`config.mk`:
```
export PLATFORM = ihp-sg13g2
export DESIGN_NAME = ovi_store_sink
export DESIGN_NICKNAME = d
export VERILOG_FILES = /design/src/rtl/ovi_pkg.sv /design/src/rtl/ovi_sync_fifo.sv /design/src/rtl/ovi_store_sink.sv
export SDC_FILE = /design/constraint.sdc
export NUM_CORES = 2
export LEC_CHECK = 0
export BUFFER_PORTS_ARGS = -buffer_cell sg13g2_buf_2
export CAP_MARGIN = 15
export CORE_MARGIN = 35
export CORE_UTILIZATION = 35
export DETAILED_ROUTE_END_ITERATION = 12
export PLACE_DENSITY = 0.54
export SYNTH_ARGS = -nofsm -noshare
export SYNTH_HDL_FRONTEND = slang
export SYNTH_SLANG_ARGS = --single-unit
```
`constraint.sdc`:
```
create_clock -name CLK -period 1.8 [get_ports CLK]
set_clock_uncertainty 0.05 [all_clocks]
set_input_delay 0.27 -clock CLK [delete_from_list [all_inputs] [get_ports CLK]]
set_output_delay 0.27 -clock CLK [all_outputs]
set_load 0.02 [all_outputs]
```
`src/rtl/ovi_pkg.sv`:
```
// ovi_pkg: shared OVI widths and store sink state encoding
package ovi_pkg;
   localparam int OVI_STORE_DATA_W = 512;
   localparam int OVI_SB_ID_W = 5;
   typedef enum logic [2:0] {SS_INIT, SS_IDLE, SS_ACTIVE, SS_DRAIN, SS_END} store_sink_state_e;
endpackage

```
`src/rtl/ovi_sync_fifo.sv`:
```
// ovi_sync_fifo: show-ahead synchronous FIFO with wrap-bit pointers
module ovi_sync_fifo #(
   parameter int W = 8,
   parameter int DEPTH = 4
) (
   input  logic         clk,
   input  logic         rst,
   input  logic         push,
   input  logic [W-1:0] wdata,
   input  logic         pop,
   output logic [W-1:0] rdata,
   output logic         full,
   output logic         empty
);
   localparam int AW = $clog2(DEPTH);
   logic [W-1:0] mem [DEPTH];
   logic [AW:0] wp, rp;
   assign empty = wp == rp;
   assign full = (wp[AW] != rp[AW]) && (wp[AW-1:0] == rp[AW-1:0]);
   assign rdata = mem[rp[AW-1:0]];
   // pointers advance only on legal push/pop so callers cannot corrupt occupancy
   always_ff @(posedge clk)
      if (rst) begin
         wp <= '0;
         rp <= '0;
      end else begin
         if (push && !full) wp <= wp + (AW+1)'(1);
         if (pop && !empty) rp <= rp + (AW+1)'(1);
      end
   // storage array needs no reset; empty flag masks stale contents
   always_ff @(posedge clk)
      if (push && !full) mem[wp[AW-1:0]] <= wdata;
endmodule

```
`src/rtl/ovi_store_sink.sv`:
```
// ovi_store_sink: buffers OVI store beats under credit flow control and writes them to memory
module ovi_store_sink
   import ovi_pkg::*;
#(
   parameter int DATA_W = OVI_STORE_DATA_W,
   parameter int CREDITS = 4,
   parameter int ADDR_W = 64,
   parameter int BYTES_W = 16
) (
   input  logic                   CLK,
   input  logic                   RESET,
   input  logic                   START_VALID,
   input  logic [ADDR_W-1:0]      START_ADDR,
   input  logic [BYTES_W-1:0]     START_BYTES,
   input  logic [OVI_SB_ID_W-1:0] START_SB_ID,
   input  logic                   STORE_VALID,
   input  logic [DATA_W-1:0]      STORE_DATA,
   output logic                   STORE_CREDIT,
   output logic                   MEM_WR_VALID,
   output logic [ADDR_W-1:0]      MEM_WR_ADDR,
   output logic [DATA_W-1:0]      MEM_WR_DATA,
   output logic [DATA_W/8-1:0]    MEM_WR_STRB,
   input  logic                   MEM_WR_READY,
   output logic                   SYNC_END,
   output logic [OVI_SB_ID_W-1:0] SYNC_END_SB_ID,
   output logic                   BUSY,
   output logic                   PROTOCOL_ERR
);
   localparam int BPB = DATA_W/8;
   localparam int LB = $clog2(BPB);
   localparam int CW = $clog2(CREDITS);
   store_sink_state_e state, state_nx;
   logic [CW-1:0] init_cnt;
   logic [ADDR_W-1:0] addr_q;
   logic [OVI_SB_ID_W-1:0] sb_id_q;
   logic [BYTES_W-1:0] rx_left, wr_left, start_beats;
   logic [LB-1:0] rem_q;
   logic credit_q, err_q, push, pop, full, empty;
   logic [DATA_W-1:0] head;
   assign start_beats = (START_BYTES >> LB) + BYTES_W'(|START_BYTES[LB-1:0]);
   assign push = STORE_VALID && state == SS_ACTIVE && !full;
   assign pop = !empty && MEM_WR_READY;
   ovi_sync_fifo #(.W(DATA_W), .DEPTH(CREDITS)) u_fifo (
      .clk(CLK), .rst(RESET), .push(push), .wdata(STORE_DATA), .pop(pop),
      .rdata(head), .full(full), .empty(empty)
   );
   // state register
   always_ff @(posedge CLK)
      state <= RESET ? SS_INIT : state_nx;
   // next-state: credit grant, memop acceptance, receive, drain, completion
   always_comb begin
      state_nx = state;
      case (state)
         SS_INIT:   if (init_cnt == CW'(CREDITS-1)) state_nx = SS_IDLE;
         SS_IDLE:   if (START_VALID) state_nx = START_BYTES == '0 ? SS_END : SS_ACTIVE;
         SS_ACTIVE: if (push && rx_left == BYTES_W'(1)) state_nx = SS_DRAIN;
         SS_DRAIN:  if (empty && wr_left == '0) state_nx = SS_END;
         SS_END:    state_nx = SS_IDLE;
         default:   state_nx = SS_INIT;
      endcase
   end
   // memop bookkeeping, write address, pop credits and sticky error
   always_ff @(posedge CLK)
      if (RESET) begin
         init_cnt <= '0;
         addr_q <= '0;
         sb_id_q <= '0;
         rx_left <= '0;
         wr_left <= '0;
         rem_q <= '0;
         credit_q <= 1'b0;
         err_q <= 1'b0;
      end else begin
         init_cnt <= state == SS_INIT ? init_cnt + CW'(1) : '0;
         credit_q <= pop;
         err_q <= err_q || (STORE_VALID && (state != SS_ACTIVE || full)) || (START_VALID && state != SS_IDLE);
         if (state == SS_IDLE && START_VALID) begin
            addr_q <= START_ADDR;
            sb_id_q <= START_SB_ID;
            rx_left <= start_beats;
            wr_left <= start_beats;
            rem_q <= START_BYTES[LB-1:0];
         end else begin
            if (push) rx_left <= rx_left - BYTES_W'(1);
            if (pop) begin
               wr_left <= wr_left - BYTES_W'(1);
               addr_q <= addr_q + ADDR_W'(BPB);
            end
         end
      end
   // outputs; INIT credits are gated by RESET so none leak while reset is held
   always_comb begin
      BUSY = state != SS_IDLE;
      SYNC_END = state == SS_END;
      SYNC_END_SB_ID = SYNC_END ? sb_id_q : '0;
      STORE_CREDIT = credit_q || (state == SS_INIT && !RESET);
      PROTOCOL_ERR = err_q;
      MEM_WR_VALID = !empty;
      MEM_WR_ADDR = addr_q;
      MEM_WR_DATA = empty ? '0 : head;
      MEM_WR_STRB = empty ? '0 : (wr_left == BYTES_W'(1) && rem_q != '0) ? ~({BPB{1'b1}} << rem_q) : '1;
   end
endmodule

```
; Word-level counts from Yosys, hierarchy flattened
; Memory sizes are Yosys's and may differ from the RTL's. A register that Yosys moved wholly into a read port is not among the register bits.
; Cells that the tools add are included.
[totals]
inputBits = 602
mem_count = 1
out_inout_bits = 650
ramBits = 2048
register_bits = 120
elab_cells = 87
[op_classes]
eq_ne = 16
bitwise = 2
mux = 20
n_addsub = 7
reduce_logical = 29
shift = 1
[memory_table]
columns = name, depth, width, rd, rd_clocked_by_memory_dff, write_ports, line_no
row1 = u_fifo.mem, 4, 512, 1, 1, 1, ovi_sync_fifo.sv:16  ; logic [W-1:0] mem [DEPTH];
[op_table]
columns = op, count
row1 = $mux W512, 1
row2 = $mux W64, 4
row3 = $add A64 B7 Y64 const B, 1
row4 = $mux W16, 4
row5 = $not A64 Y64, 1
row6 = $shl A64 B6 Y64 const A, 1
row7 = $eq A16 B1 Y1 const B, 2
row8 = $logic_not A16 Y1, 2
row9 = $sub A16 B1 Y16 const B, 2
row10 = $mux W3, 5
row11 = $pmux W3 S5, 1
row12 = $logic_and A1 B1 Y1, 13
row13 = $add A10 B1 Y11, 1
row14 = $add A3 B1 Y3 const B, 2
row15 = $eq A3 B2 Y1 const B, 2
row16 = $ne A2 B2 Y1 const B, 3
row17 = $reduce_bool A6 Y1, 1
row18 = $reduce_or A6 Y1, 1
row19 = $mux W5, 1
row20 = $logic_or A1 B1 Y1, 4
row21 = $mux W2, 2
row22 = $reduce_and A4 Y1, 1
row23 = $reduce_bool A2 Y1, 2
row24 = $eq A3 B1 Y1 const B, 1
row25 = 14 further kinds, 17

; Depth between registers and ports, before layout
[depth]
depth_word = 7
depth_mapped = 12
ltp_nobuf = 7

; Hierarchy
; A second synthesis with hierarchy kept.
[hier_totals]
hier_cells = 6468
area_unflattened_um2 = 183688.0
[modules_own_cells]
columns = module, seq_area_each_um2, n_inst, area_per_inst_um2, cells_per_inst
row1 = ovi_sync_fifo, 100721.0, 1, 165681.9, 5020
row2 = ovi_store_sink, 5584.7, 1, 18006.1, 1448

; Worst setup path after synthesis
; OpenSTA, ideal clock, no wires.
[synth_timing]
path_type = flip-flop to output port
start = reg wr_left[9]
end = out MEM_WR_STRB[16]
stages_incl_launch_ff = 13
n_path_buf = 6
t_required_ns = 1.480
slack_ns = 0.064
arrival_time_ns = 1.416
path_cell_list = dfrbpq_1 > buf_16 > or4_1 > buf_4 > nor4_2 > nand3_1 > buf_4 > nor3_2 > buf_8 > or2_2 > buf_16 > buf_16 > o21ai_1
[synth_between]
elab_chain_len = 4
[synth_lines]
columns = element, line_no
row1 = "start, declared", ovi_store_sink.sv:36  ; logic [BYTES_W-1:0] rx_left, wr_left, start_beats;
row2 = "start signal, assigned", ovi_store_sink.sv:81  ; wr_left <= start_beats;
row3 = "start signal, assigned", ovi_store_sink.sv:86  ; wr_left <= wr_left - BYTES_W'(1);
row4 = $eq A16 B1 Y1, ovi_store_sink.sv:101  ; MEM_WR_STRB = empty ? '0 : (wr_left == BYTES_W'(1) && rem_q != '0) ? ~({BPB{1'b1}} << rem_q) : '1;
row5 = $logic_and A1 B1 Y1, ovi_store_sink.sv:101
row6 = $mux W64 (2 in a row), ovi_store_sink.sv:101
row7 = "end, declared", ovi_store_sink.sv:22  ; output logic [DATA_W/8-1:0] MEM_WR_STRB,
; Every way passes these cells.

; Final worst setup path
[layout_timing]
start = reg wr_left[9]
end = out MEM_WR_STRB[33]
; Same word-level chain as after synthesis.

==> flow_summary.json <==
{
  "rr_endpoint": "u_fifo.mem[0][180]",
  "syn_to_final_growth_pct": 36.76,
  "avgRoutedWirePerCell_um": 41.09,
  "p_per_area_nw_per_um2": 483.9,
  "critPathMaxFanout": 7,
  "p_int_mw": 105.4,
  "p_leak_nw": 20240,
  "syn-instance-count": 7057,
  "gr-usage-metal4": 0.0008638,
  "synth_ff_type": "dfrbpq_1",
  "routed_wl_um": 469800,
  "synth.distinct_cells": 38,
  "well_tap_count": 0,
  "worst_pin_slew_ps": 366.8,
  "synthTopCellsByArea": "dfrbpq_1 56%, mux2_1 20%, mux4_1 10%",
  "start_util": 0.3520,
  "finalSetupViolCount": 624,
  "top_usage_layer": "Metal2",
  "slew_headroom": 0.8537,
  "drv_cap": 0,
  "top_level_ports": 1252,
  "min_to": "wr_left[1]",
  "gp_congestion": 0.5785,
  "synth_commonest_cells": "2,170 x dfrbpq_1, 2,050 x mux2_1, 694 x buf_1",
  "crit_arrival_ps": 1950,
  "postRouteAntennaNets": 0,
  "ys_seq_area_frac": 0.5589,
  "root_buffer": "buf_16",
  "path_clk_slew_ps": 30,
  "grt_overflow": 0,
  "clock_power_share": 0.375,
  "cts_tree": "built",
  "layout-drive-gt1-share": 0.2326,
  "drt_first_pass_iters": 5,
  "fillers": 28417,
  "cts.sinks": 2170,
  "status": "complete, but fails checks",
  "clock_latency_ps": 470,
  "syn_avg_cell_area_um2": 26.95,
  "remaining_drc_errors": 0,
  "start_kind": "flip-flop",
  "seq_power_share": 0.559,
  "yosysMostFrequentCell": "dfrbpq_1",
  "yosys_warnings": 1,
  "netlist.area_leader.share": 0.5589,
  "grt_max_degree": 17,
  "grt_pass1_wl_um": 654600,
  "switching_power_mw": 20.43,
  "grt_pass1_vias": 73326,
  "io_buffers": 1251,
  "drv_fanout": 4,
  "violations": "max-fanout violations, negative setup slack",
  "p_sw_frac": 0.1623,
  "hp-start": "START_BYTES[6]",
  "setup_ws_ps": -471.5,
  "reg2reg_from": "u_fifo.wp[0]",
  "ff2ff_setup_slack_ps": -50,
  "whs_path_depth": 5,
  "avgViaCountPerCell": 5.687,
  "combPwrFrac": 0.066,
  "drv_slew": 0,
  "required_ps": 1480,
  "rows": 194,
  "design_area_um2": 260100,
  "criticalPathCategory": "flip-flop to output port",
  "cts_buffers": 341,
  "hold_viol": 0,
  "dieArea_um2": 651500,
  "yosysTopAreaCell": "dfrbpq_1",
  "final_net_count": 11983,
  "min_period_ps": 2271,
  "post-dp-hpwl_um": 370200,
  "setup_tns_ps": -102910,
  "clock.fmax_mhz": 440.2,
  "cp-end-kind": "output port",
  "synth-seq-cells": 2170,
  "grt_setup_unrepaired": "true",
  "cts.htree.levels": 6,
  "dr_total_vias": 65018,
  "antenna_found_initial": 60,
  "use_metal3": 0.1571,
  "irDropWorstVdd_mv": 18.62,
  "fin_crit_sh": 1.262,
  "first_iter_violations": 2655,
  "cts_max_path_buffers": 4,
  "post_dp_cell_area_um2": 214700,
  "fp.dieH_um": 807.2,
  "r2r_cells": 13,
  "metal2_usage": 0.1993,
  "hold_path_class": "primary input to flip-flop",
  "syn_area_um2": 190200,
  "grt_usage": 0.08852,
  "die_width_um": 807.2,
  "core_region_area_um2": 540300,
  "dp_slack_ps": -355.8
}
cell families after synthesis:
family | Yosys count | share of synthesized area
compound gates | 231 | 0.01118
xor+xnor | 88 | 0.006716
buf+inv | 1126 | 0.08230
flops | 2170 | 0.5589
mux | 2562 | 0.2981
other cells | 1 | 0.00003816
simple gates | 879 | 0.04271
registers in the layout, indices dropped and copies added, names as in the netlist, named ones only:
register	count
MEM_WR_ADDR	64
PROTOCOL_ERR	1
credit_q	1
init_cnt	2
rem_q	6
rx_left	16
sb_id_q	5
state	3
u_fifo.mem	2048
u_fifo.rp	3
u_fifo.wp	3
wr_left	16
layer usage:
metal | vias to the layer above | routed length (um)
Metal4 | 94 | 5117
Metal3 | 753 | 225300
Metal1 | 33705 | -
Metal5 | - | 604
Metal2 | 30466 | 238800
per-stage QoR:
step	utilization	hold WS [ps]	std cells	power, mW
2_1_floorplan	-	206.0	9226	75.37
3_3_place_gp	0.3972	217.1	10290	77.74
3_5_place_dp	0.3973	229.7	10298	77.86
4_1_cts	0.4771	2.570	11414	126.3
5_1_grt	0.4814	31.46	11431	129.1
6_report	0.4814	163.9	11432	125.9
worst max-delay path by stage:
| stage | startpoint | to | cells after the start |
|---|---|---|---|
| global route | wr_left[9] | MEM_WR_STRB[40] | 10 |
| detailed placement | STORE_VALID | u_fifo.mem[0][57] | 8 |
| finish | wr_left[9] | MEM_WR_STRB[33] | 11 |
| global placement | STORE_VALID | u_fifo.mem[0][51] | 8 |
| floorplan | wr_left[9] | MEM_WR_STRB[16] | 12 |
| CTS | wr_left[9] | MEM_WR_STRB[37] | 9 |
cells in the final DEF (no fill, tap or decap), drive strengths merged, types with 12 or more instances in the layout:
| cell | instances |
|---|---|
| mux4 | 512 |
| nand4 | 38 |
| nor4 | 23 |
| inv | 25 |
| a21oi | 116 |
| o21ai | 107 |
| nor3 | 51 |
| nor2 | 65 |
| dlygate4sd3 | 596 |
| nand2 | 76 |
| mux2 | 2050 |
| xor2 | 49 |
| and3 | 12 |
| dfrbpq | 2170 |
| nand3 | 33 |
| xnor2 | 39 |
| buf | 2708 |
| tiehi | 2170 |
| and2 | 534 |
critical path: stages (launching register included):
cell      delay, ps
dfrbpq_1        180
or4_1           230
nor4_2          110
buf_1           120
nand3_1         100
buf_4           120
nor3_2          100
or2_2           190
buf_2           120
buf_8            80
a21oi_2          40
buf_8           100
power groups by stage:
stage | logic, mW | registers [mW] | clock network [mW]
after floorplan | 4.90 | 70.5 | 0
after global placement | 6.95 | 70.8 | 0
after detailed placement | 6.97 | 70.9 | 0
after CTS | 8.32 | 70.4 | 47.6
after global routing | 9.04 | 70.6 | 49.4
final | 8.32 | 70.4 | 47.2
what timing repair did:
action / in CTS / in global routing
hold buffers: 596 / 0
pin swaps: 59 / 25
hold endpoints to repair: 2134 / 0
gates cloned: 0 / 0
setup endpoints to repair: 1541 / 1819
setup buffers: 135 / 45
resized for setup: 1246 / 311
layout make-up:
class / instances / area, um2 / area share
Sequential cell: 2170 / 106300 / 0.4087
Multi-Input combinational cell: 3760 / 68670 / 0.2640
Timing Repair Buffer: 2914 / 51520 / 0.1981
Clock buffer: 390 / 17690 / 0.06801
Tie cell: 2170 / 15750 / 0.06055
Inverter: 24 / 154.2 / 0.0005929
Antenna cell: 3 / 16.33 / 0.00006278
Clock inverter: 1 / 5.443 / 0.00002093
Power figures use the tool's default switching activity.
